## src/rtl/mem_access_ctrl.sv

```systemverilog
// CPU-side initiator for a single-port synchronous RAM: latches one load/store
// into MAR/MDR, drives the RAM strobes, waits out read latency, pulses done.
module mem_access_ctrl #(
  parameter int unsigned ADDR_W       = 9,
  parameter int unsigned DATA_W       = 32,
  parameter int unsigned READ_LATENCY = 1
) (
  input  logic              clock,
  input  logic              clear,
  input  logic              req,
  input  logic              req_we,
  input  logic [ADDR_W-1:0] req_addr,
  input  logic [DATA_W-1:0] req_wdata,
  output logic              busy,
  output logic              done,
  output logic [DATA_W-1:0] rdata,
  output logic              mem_read,
  output logic              mem_write,
  output logic [ADDR_W-1:0] mem_addr,
  output logic [DATA_W-1:0] mem_wdata,
  input  logic [DATA_W-1:0] mem_rdata
);

  // Wide enough for READ_LATENCY-1 up to 6.
  localparam int unsigned CNT_W = 3;

  typedef enum logic [2:0] {
    IDLE  = 3'd0,
    WRITE = 3'd1,
    READ  = 3'd2,
    WAIT  = 3'd3,
    DONE  = 3'd4
  } state_t;

  state_t            state, state_nxt;
  logic [ADDR_W-1:0] mar, mar_nxt;
  logic [DATA_W-1:0] mdr, mdr_nxt;
  logic [CNT_W-1:0]  cnt, cnt_nxt;
  logic              we, we_nxt;
  logic              busy_nxt, done_nxt, mem_read_nxt, mem_write_nxt;

  // State, MAR/MDR and registered strobe outputs.
  always_ff @(posedge clock) begin
    if (clear) begin
      state     <= IDLE;
      mar       <= '0;
      mdr       <= '0;
      cnt       <= '0;
      we        <= 1'b0;
      busy      <= 1'b0;
      done      <= 1'b0;
      mem_read  <= 1'b0;
      mem_write <= 1'b0;
    end else begin
      state     <= state_nxt;
      mar       <= mar_nxt;
      mdr       <= mdr_nxt;
      cnt       <= cnt_nxt;
      we        <= we_nxt;
      busy      <= busy_nxt;
      done      <= done_nxt;
      mem_read  <= mem_read_nxt;
      mem_write <= mem_write_nxt;
    end
  end

  // Next-state, datapath updates, and strobes decoded from the next state so
  // the registered outputs line up with the state they belong to.
  always_comb begin
    state_nxt = state;
    mar_nxt   = mar;
    mdr_nxt   = mdr;
    cnt_nxt   = cnt;
    we_nxt    = we;

    case (state)
      IDLE: begin
        if (req) begin
          mar_nxt = req_addr;
          we_nxt  = req_we;
          if (req_we) begin
            mdr_nxt   = req_wdata;
            state_nxt = WRITE;
          end else begin
            state_nxt = READ;
          end
        end
      end
      WRITE: state_nxt = DONE;
      READ: begin
        cnt_nxt   = CNT_W'(READ_LATENCY - 1);
        state_nxt = WAIT;
      end
      WAIT: begin
        if (cnt == '0) begin
          if (!we) begin
            mdr_nxt = mem_rdata;
          end
          state_nxt = DONE;
        end else begin
          cnt_nxt = cnt - CNT_W'(1);
        end
      end
      DONE:    state_nxt = IDLE;
      default: state_nxt = IDLE;
    endcase

    busy_nxt      = (state_nxt != IDLE);
    done_nxt      = (state_nxt == DONE);
    mem_read_nxt  = (state_nxt == READ);
    mem_write_nxt = (state_nxt == WRITE);
  end

  assign mem_addr  = mar;
  assign mem_wdata = mdr;
  assign rdata     = mdr;

endmodule

```

## config.mk

```make
export PLATFORM = asap7
export DESIGN_NAME = mem_access_ctrl
export DESIGN_NICKNAME = d
export VERILOG_FILES = /design/src/rtl/mem_access_ctrl.sv
export SDC_FILE = /design/constraint.sdc
export NUM_CORES = 1
export LEC_CHECK = 0
export ABC_AREA = 1
export BUFFER_PORTS_ARGS = -buffer_cell BUFx4_ASAP7_75t_R
export CAP_MARGIN = 10
export CORE_MARGIN = 1
export CORE_UTILIZATION = 54
export CORNER = BC
export CTS_CLUSTER_DIAMETER = 5
export DETAILED_ROUTE_END_ITERATION = 7
export PLACE_DENSITY = 0.95
export SYNTH_ARGS = -nofsm -noshare
export SYNTH_HDL_FRONTEND = slang
export SYNTH_SLANG_ARGS = --single-unit
```

## constraint.sdc

```tcl
# times in ps, capacitances in fF
create_clock -name clock -period 510 [get_ports clock]
set_input_delay 102 -clock clock [delete_from_list [all_inputs] [get_ports clock]]
set_output_delay 102 -clock clock [all_outputs]
set_load 3 [all_outputs]
```

==> run summary, run 1 <==
Status -> complete, no violations
WL M2 -> 292 um
WL final -> 901 um
Final Hold Vio Count -> 0
Area delta synth->final -> 29.8%
Final period util -> 0.548
Synthesized instance count -> 404
ANT nets after route -> 0
Root Buffer -> BUFx2
Die height -> 11.2 um
Reg power frac -> 0.421
Slew @ Worst Pin -> 250 ps
Mapped Nets -> 481
Min cycle time layout -> 280 ps
Overall power -> 0.429 mW
Cts bufs inserted -> 5
Reg-to-reg slack, setup -> 230 ps
Vias -> 3341
Initial DRT Pass Iterations -> 4
Clock share of power -> 0.169
Slew Limit Fails -> 0
Endpoint type of the worst setup path -> register
H-tree depth -> 2
Power share of the combinational group -> 0.410
DR WL M3 -> 409 um
Top cells by area, synth -> DFFHQNx1, OAI21x1, NOR2x1
IO buf count -> 153
Fill count -> 441
Worst r2r dst -> mem_wdata[17]
Die Wd -> 11.2 um
Routed length on M4 -> 135 um
Vias in the first global route -> 3462
R2r startpoint -> done
Post-CTS Setup Bufs -> 0
Slew HR -> 0.220
Top post-synthesis cells by count -> INVx1, OAI21x1, NOR2x1
Worst Setup Path Type -> reg2reg
Leak pwr -> 35.4 nW
Number of cells on the worst reg-to-reg path -> 8
Crit path DAT -> 311 ps
Core Box Area -> 81.8 sq um
Worst skew pair latency -> 41 ps
Distinct cells, synth -> 23
Routed vias/inst -> 5.74
Seq cells post-synth -> 51
Hold Path Class -> reg2reg
Total GRT Usage -> 0.0882
Hold Path Stages -> 1
Setup crit start -> done
Switching Fraction -> 0.346
First-pass GRT wire length -> 1460 um
Ant. Diodes -> 0
Post-synthesis sequential area ratio -> 0.322
Internal -> 0.281 mW
CTS Sinks -> 51
CTS tree -> built
VDD IR max -> 2.40 mV
Clk_skew -> 3.11 ps
DRC errors left -> 0
Synthesis Warnings -> 1
Iteration-0 DRC Markers -> 42
Mapped Avg Cell Area -> 0.114 sq um
# hold bufs at CTS -> 0
Share of synthesized flip-flops with an asynchronous set or reset -> 0
Clock transition at path regs -> 31 ps
CP max FO -> 37
Req. time, crit path -> 542 ps
Deepest clock path buffer count -> 2
Switching power -> 0.148 mW
MaxCap Viol Count -> 0
Min-Delay Endpoint -> mem_addr[7]
Die ar. -> 126 sq um
Setup Viol. Count Final -> 0
Setup_tns -> 0 ps
Hold_sp -> mem_addr[7]
Post-synth top area share -> 0.322
Detail Placement HPWL -> 759 um
PwrDens -> 7160 nW/um^2
RSZ-0062 raised after global routing -> false
Initial core utilization -> 0.564
Largest net degree at the start of global routing -> 38
GP Congestion -> 0.560
Total Nets Final -> 592
Max Clk Rate -> 3580 MHz
IO Pins -> 154
Synth area leader -> DFFHQNx1
Mapped Area -> 46.2 sq um
Most common cell in the netlist -> INVx1
CP Launch Type -> register
Grt total ovfl -> 0
Post-CTS sizing -> 0
Core Rows -> 33
Ys flop type -> DFFHQNx1
Layout cell share with drive strength beyond 1 -> 0.368
Wire per inst -> 1.55 um
-- kinds of logic after synthesis --
| kind of cell | count (synthesis) | share of synthesized area |
|---|---|---|
| buffers and inverters | 137 | 0.184 |
| AND/OR/NAND/NOR | 123 | 0.262 |
| AO/OA/AOI/OAI | 93 | 0.231 |
| flip-flops | 51 | 0.322 |
-- critical path, cell delays in order, from the launching register on --
cell,delay (ps)
DFFHQNx1,61
INVx4,12
NOR2x2,13
NAND2x2,52
BUFx3,61
NAND2x1,15
OAI21x1,10
NOR2x1,16
NOR2x2,9
-- metrics by stage --
step	std cells	utilization	instance area, sq um	hold slack [ps]	setup WS [ps]
CTS	582	0.733	59.9	37.7	235
floorplan	404	-	46.2	35.2	293
detailed placement	574	0.724	59.3	36.2	214
global route	582	0.733	59.9	38.7	216
finish	582	0.733	59.9	37.3	230
global placement	574	0.724	59.3	36.0	215
-- cells in the final DEF, fill, tap and decap left out, drive strengths merged --
cell	n
AND2	2
AND3	3
AND4	1
AO21	5
AOI21	13
BUF	164
DFFHQN	51
INV	85
NAND2	41
NAND3	2
NOR2	72
NOR3	1
OA21	2
OAI21	73
OR4	1
-- state kept, by name, summed over array words and instances (netlist names) --
register / count
mem_read: 1
done: 1
mem_wdata: 32
state: 2
busy: 1
mem_addr: 9
we: 1
cnt: 3
mem_write: 1
-- how the worst max path moves through the flow --
stage	endpoint	slack, ps	cells after the start
floorplan	mem_wdata[15]	293	5
detailed placement	mem_wdata[18]	214	6
finish	mem_wdata[17]	230	8
global placement	mem_wdata[16]	215	6
global route	mem_wdata[22]	216	8
CTS	mem_wdata[27]	235	8
-- power by group through the flow --
| stage | registers [mW] | clock network, mW | logic, mW |
|---|---|---|---|
| floorplan | 0.186 | 0 | 0.118 |
| global placement | 0.186 | 0 | 0.175 |
| detailed placement | 0.187 | 0 | 0.177 |
| CTS | 0.181 | 0.0733 | 0.177 |
| global route | 0.182 | 0.0768 | 0.183 |
| finish | 0.181 | 0.0725 | 0.176 |
-- routing by layer --
| metal | global-route usage | vias up | share of wire |
|---|---|---|---|
| M7 | 0 | - | 0 |
| M6 | 0 | 0 | 0 |
| M5 | 0.0432 | 0 | 0.070 |
| M4 | 0.0504 | 77 | 0.15 |
| M3 | 0.170 | 227 | 0.45 |
| M2 | 0.171 | 1638 | 0.32 |
| M1 | - | 1399 | - |
-- area by class of cell --
| cell class | count | area, sq um | area share |
|---|---|---|---|
| Tap cell | 66 | 1.92 | 0.0321 |
| Clock buffer | 8 | 0.671 | 0.0112 |
| Inverter | 85 | 3.79 | 0.0633 |
| Sequential cell | 51 | 14.9 | 0.248 |
| Multi-Input combinational cell | 216 | 22.8 | 0.380 |
| Timing Repair Buffer | 156 | 15.9 | 0.265 |
Note: power is estimated with default switching activity, not from simulation.
==> inputs of run 2 (changes only) <==
CORE_UTILIZATION = 50   (was 54)
clock period = 260 ps   (was 510 ps; I/O delays follow)
==> run summary, run 2 (synthesis results as in run 1) <==
Overall power -> 0.852 mW (+99%)
Grt total ovfl -> 0 (unchanged)
Post-CTS sizing -> 0 (unchanged)
Ant. Diodes -> 0 (unchanged)
RSZ-0062 raised after global routing -> false
Worst r2r dst -> mem_wdata[18]
Status -> complete, no violations
Layout cell share with drive strength beyond 1 -> 0.374 (+0.00606)
Most common cell after layout, fill and taps aside -> BUFx4
Setup_tns -> 0 ps (unchanged)
Min cycle time layout -> 203 ps (-77.1 ps)
Vias -> 3369 (+0.84%)
Final period util -> 0.779 (+0.231)
Setup crit start -> done
Die ar. -> 135 sq um (+6.6%)
Max Clk Rate -> 4940 MHz (+38%)
Most frequent cells in the layout -> BUFx4, INVx1, OAI21x1, NOR2x1, DFFHQNx1
Core Box Area -> 90.3 sq um (+10%)
Die height -> 11.6 um (+3.2%)
Final Hold Vio Count -> 0 (unchanged)
MaxCap Viol Count -> 0 (unchanged)
Core Rows -> 35 (+6.1%)
Slew Limit Fails -> 0 (unchanged)
Wire per inst -> 1.55 um (+0.44%)
Multi-input gate area -> 22.8 sq um (unchanged)
CP max FO -> 10 (-73%)
DRC errors left -> 0 (unchanged)
IO buf count -> 153 (unchanged)
Iteration-0 DRC Markers -> 63 (+50%)
Number of cells on the worst reg-to-reg path -> 7 (-1)
VDD IR max -> 3.85 mV (+60%)
Final core occ -> 0.674 (-0.0590)
Crit. path cell count -> 7 (-1)
Largest net degree at the start of global routing -> 34 (-11%)
Root Buffer -> BUFx2
H-tree depth -> 2 (unchanged)
Deepest clock path buffer count -> 2 (unchanged)
Max incr delay on CP -> 62 ps (+2 ps)
Total GRT Usage -> 0.0845 (-0.00372)
Register area -> 14.9 sq um (unchanged)
Cts bufs inserted -> 5 (unchanged)
Detail Placement HPWL -> 802 um (+5.7%)
Worst Setup Path Type -> reg2reg
Initial DRT Pass Iterations -> 2 (-2)
Vias in the first global route -> 3463 (+0.029%)
Clock transition at path regs -> 32 ps (about the same)
Initial core utilization -> 0.511 (-0.0533)
Max reg flops -> 32 (unchanged)
CTS tree -> built
# hold bufs at CTS -> 0 (unchanged)
Slew @ Worst Pin -> 80.9 ps (-169 ps)
Endpoint type of the worst setup path -> register
Worst hold margin -> 23.4 ps (-14.0 ps)
Hold Path Class -> in2reg
Hold Path Stages -> 2 (+1)
Leak pwr -> 36.5 nW (+3.1%)
First-pass GRT wire length -> 1500 um (+2.7%)
Total Nets Final -> 598 (+1.0%)
R2r startpoint -> done
Fill count -> 477 (+8.2%)
Crit-path cells -> INVx4, NOR2x2, NAND3x1, OAI21x1, BUFx3, OAI21x1, NOR2x2
Die Wd -> 11.6 um (+3.2%)
Area delta synth->final -> 31.8%
IO Pins -> 154 (unchanged)
Worst path buffer plus inverter count -> 2 (unchanged)
ANT nets after route -> 0 (unchanged)
CP Launch Type -> register
Slew HR -> 0.747 (+0.527)
GP Congestion -> 0.553 (-1.2%)
CTS Sinks -> 51 (unchanged)
Crit path DAT -> 236 ps (-76 ps)
CP endpoint -> mem_wdata[18]
CP max stage cell -> DFFHQNx1
Post-CTS Setup Bufs -> 0 (unchanged)
Req. time, crit path -> 293 ps (-249 ps)
Setup Viol. Count Final -> 0 (unchanged)
PwrDens -> 14000 nW/um^2 (+96%)
Routed vias/inst -> 5.70 (-0.70%)
Worst skew pair latency -> 41 ps (about the same)
Reg-to-reg slack, setup -> 57 ps (-173 ps)
Family with the most delay on the worst path -> flip-flops
WL final -> 919 um (+2.0%)
Clk_skew -> 3.24 ps (+0.131 ps)
run 2: worst reg2reg max path, stage by stage, from the launching register on:
cell and delay (ps):
DFFHQNx1 62, INVx4 10, NOR2x2 14, NAND3x1 10, OAI21x1 40, BUFx3 35, OAI21x1 14, NOR2x2 8
run 2: worst min-delay path by stage:
| stage | endpoint | from | slack [ps] |
|---|---|---|---|
| after global placement | mem_addr[4] | mem_addr[4] | 36 |
| after floorplan | mem_addr[0] | mem_addr[0] | 35 |
| after detailed placement | mem_addr[5] | mem_addr[5] | 36 |
| after global routing | cnt[1] | clear | 22 |
| final | cnt[1] | clear | 23 |
| after CTS | cnt[1] | clear | 22 |
run 2: where the power goes:
group	switching [mW]	internal, mW
clock	0.0911	0.0617
sequential	0.0147	0.340
combinational	0.185	0.160
run 2: per-stage QoR:
step           setup slack (ps)  cells  cell area [sq um]
2_1_floorplan              81.8    404               46.2
3_3_place_gp               53.8    584               60.1
3_5_place_dp               53.1    584               60.1
4_1_cts                    57.6    591               60.8
5_1_grt                    49.9    591               60.8
6_report                   57.4    591               60.8
run 2: metal layers:
| metal | routed length, um | GRT usage | vias up | part of all wire |
|---|---|---|---|---|
| M1 | - | - | 1410 | - |
| M2 | 325 | 0.163 | 1677 | 0.35 |
| M3 | 434 | 0.174 | 199 | 0.47 |
| M4 | 96 | 0.0423 | 83 | 0.10 |
| M5 | 63 | 0.0343 | 0 | 0.069 |
| M6 | 0 | 0 | 0 | 0 |
| M7 | 0 | 0 | - | 0 |
run 2: layout make-up:
type / instances / share of cell area
multi-input cells: 216 / 0.375
repair buffers: 162 / 0.273
flip-flops and latches: 51 / 0.244
inverters: 85 / 0.0623
well taps: 70 / 0.0335
clock buffers: 7 / 0.0117
==> inputs of run 3 (changes only) <==
ABC_AREA = 0   (was 1)
CORE_UTILIZATION = 47   (was 50)
PLACE_DENSITY = 0.93   (was 0.95)
clock period = 200 ps   (was 260 ps; I/O delays follow)
==> run summary, run 3 <==
Ant. Diodes -> 0 (unchanged)
Worst path buffer plus inverter count -> 2 (unchanged)
Endpoint type of the worst setup path -> register
Largest net degree at the start of global routing -> 46 (+35%)
Top cells by area, synth -> DFFHQNx1, OA211x2, AO221x1
Root Buffer -> BUFx2
Xor/xnor share of the synthesized area -> 0 (unchanged)
VDD IR max -> 5.61 mV (+46%)
ANT nets after route -> 0 (unchanged)
Post-CTS sizing -> 0 (unchanged)
Vias -> 3437 (+2.0%)
Highest Signal Layer -> M5
Leak pwr -> 34.1 nW (-6.4%)
Die ar. -> 123 sq um (-9.0%)
# hold bufs at CTS -> 0 (unchanged)
Status -> complete, no violations
Iteration-0 DRC Markers -> 183 (+190%)
Die height -> 11.1 um (-4.6%)
Max Clk Rate -> 5360 MHz (+8.6%)
Min cycle time layout -> 186 ps (-16.1 ps)
Initial core utilization -> 0.482 (-0.0295)
Crit-path cells -> INVx1, BUFx3, AND4x1, AO221x1, OA211x2
Overall power -> 1.04 mW (+22%)
Most frequent cells in the layout -> BUFx4, DFFHQNx1, INVx1, OA211x2
Total GRT Usage -> 0.0961 (+0.0116)
Ys flop type -> DFFHQNx1
Post-synthesis simple-gate area fraction -> 0.156 (-0.107)
Grt total ovfl -> 0 (unchanged)
Detail Placement HPWL -> 758 um (-5.4%)
Max reg flops -> 32 (unchanged)
Clock share of power -> 0.200 (+0.021)
Slew @ Worst Pin -> 80.3 ps (-0.654 ps)
Setup_tns -> 0 ps (unchanged)
Crit path DAT -> 221 ps (-14 ps)
Distinct cells, synth -> 25 (+8.7%)
Top post-synthesis cells by count -> BUFx2, DFFHQNx1, INVx1
Final period util -> 0.932 (+0.153)
Reg-to-reg slack, setup -> 14 ps (-44 ps)
Mapped Avg Cell Area -> 0.126 sq um (+10%)
Hold Path Class -> in2reg
Final Hold Vio Count -> 0 (unchanged)
Wire per inst -> 2.01 um (+29%)
WL M2 -> 301 um (-7.4%)
Share of synthesized flip-flops with an asynchronous set or reset -> 0 (unchanged)
GP Congestion -> 0.521 (-5.8%)
Mapped Nets -> 385 (-20%)
Switching Fraction -> 0.297 (-0.0447)
Post-synthesis sequential area ratio -> 0.384 (+0.0622)
Reg power frac -> 0.434 (+0.018)
Vias in the first global route -> 3322 (-4.1%)
Synth area leader -> DFFHQNx1
Area delta synth->final -> 38.6%
Max incr delay on CP -> 58 ps (-4 ps)
Die Wd -> 11.1 um (-4.6%)
DR WL M3 -> 459 um (+5.8%)
Req. time, crit path -> 235 ps (-58 ps)
First-pass GRT wire length -> 1540 um (+2.5%)
Cts bufs inserted -> 5 (unchanged)
Most common cell after layout, fill and taps aside -> BUFx4
Layout cell share with drive strength beyond 1 -> 0.565 (+0.191)
WL final -> 984 um (+7.1%)
Core Box Area -> 80.4 sq um (-11%)
Clock transition at path regs -> 35 ps (+3 ps)
Slew Limit Fails -> 0 (unchanged)
Synthesized instance count -> 308 (-24%)
Core Rows -> 33 (-5.7%)
Adder-cell share of the synthesized area -> 0 (unchanged)
RSZ-0062 raised after global routing -> false
Setup Viol. Count Final -> 0 (unchanged)
Post-synth top area share -> 0.384 (+0.0622)
Worst skew pair latency -> 43 ps (+2 ps)
H-tree depth -> 2 (unchanged)
CP Launch Type -> register
Main combinational cell family by area after synthesis -> compound AO/OA/AOI/OAI gates
Worst Setup Path Type -> reg2reg
MaxCap Viol Count -> 0 (unchanged)
Internal -> 0.732 mW (+30%)
Initial DRT Pass Iterations -> 7 (+5)
Routed length on M4 -> 143 um (+49%)
PwrDens -> 19400 nW/um^2 (+38%)
IO Pins -> 154 (unchanged)
Switching power -> 0.309 mW (+6.1%)
CP max stage cell -> DFFHQNx1
CP max FO -> 27 (+17)
Total Nets Final -> 499 (-17%)
IO buf count -> 153 (unchanged)
Post-CTS Setup Bufs -> 0 (unchanged)
Routed vias/inst -> 7.03 (+23%)
Power share of the combinational group -> 0.366 (-0.039)
Slew HR -> 0.749 (+0.00204)
Family with the most delay on the worst path -> flip-flops
DRC errors left -> 0 (unchanged)
CTS tree -> built
Synthesis Warnings -> 1 (unchanged)
Compound-gate portion of the synthesized area -> 0.276 (+0.0450)
Seq cells post-synth -> 51 (unchanged)
Deepest clock path buffer count -> 2 (unchanged)
CTS Sinks -> 51 (unchanged)
Clk_skew -> 4.94 ps (+1.70 ps)
Mapped Area -> 38.7 sq um (-16%)
[run 3: cell types whose count changed after synthesis, moves of 14 or more]
cell     previous run  this run
OAI21x1            73         1
NOR2x1             54         1
OA211x2             0        44
NAND2x1            40         6
INVx1              82        49
AO221x1             0        32
AND4x1              1        32
NOR2x2             18         0
BUFx2              37        51
[run 3: cell type report]
type	count	area [sq um]
clock buffer	7	0.714
clock inverter	1	0.0729
fill	412	26.7
inverter	50	2.20
multi-input combinational	145	16.7
sequential	51	14.9
tap	66	1.92
timing repair buffer	169	17.1
[run 3: cells by family (layout without fill, tap and decap cells)]
group,Yosys count,in the layout
AO/OA/AOI/OAI,84,84
buffers and inverters,112,227
flip-flops,51,51
AND/OR/NAND/NOR,61,61
[run 3: through the flow]
step	instances	area [sq um]	setup WS (ps)	util	hold slack, ps
5_1_grt	489	53.6	8.43	0.667	8.02
3_5_place_dp	481	52.8	15.4	0.658	42.1
2_1_floorplan	308	38.7	15.9	-	39.5
4_1_cts	489	53.6	17.5	0.667	8.79
6_report	489	53.6	13.5	0.667	8.42
3_3_place_gp	481	52.8	17.4	0.658	41.5
[run 3: worst reg2reg max path, delay by kind of cell, from the launching register on]
family          cells  stage delay [ps]
compound gates      2               36
flops               1               58
buf+inv             2               45
simple gates        1               40
[run 3: final timing paths]
path / startpoint / end / depth (start not counted)
worst min register to register: cnt[2] / cnt[2] / 1
worst max register to register: state[0] / mem_wdata[9] / 5
worst max-delay path: state[0] / mem_wdata[9] / 5
worst min-delay path: clear / state[1] / 2
[run 3: per-layer routing]
layer  vias to the layer above  track usage
M1                        1309            -
M2                        1700        0.200
M3                         339        0.189
M4                          89       0.0358
M5                           0       0.0457
M6                           0            0
M7                           -            0
[run 3: power by group through the flow]
stage	registers, mW	logic (mW)	clock network (mW)
after floorplan	0.464	0.237	0
final	0.452	0.380	0.208
after detailed placement	0.466	0.382	0
after global routing	0.454	0.394	0.220
after CTS	0.452	0.383	0.210
after global placement	0.466	0.378	0
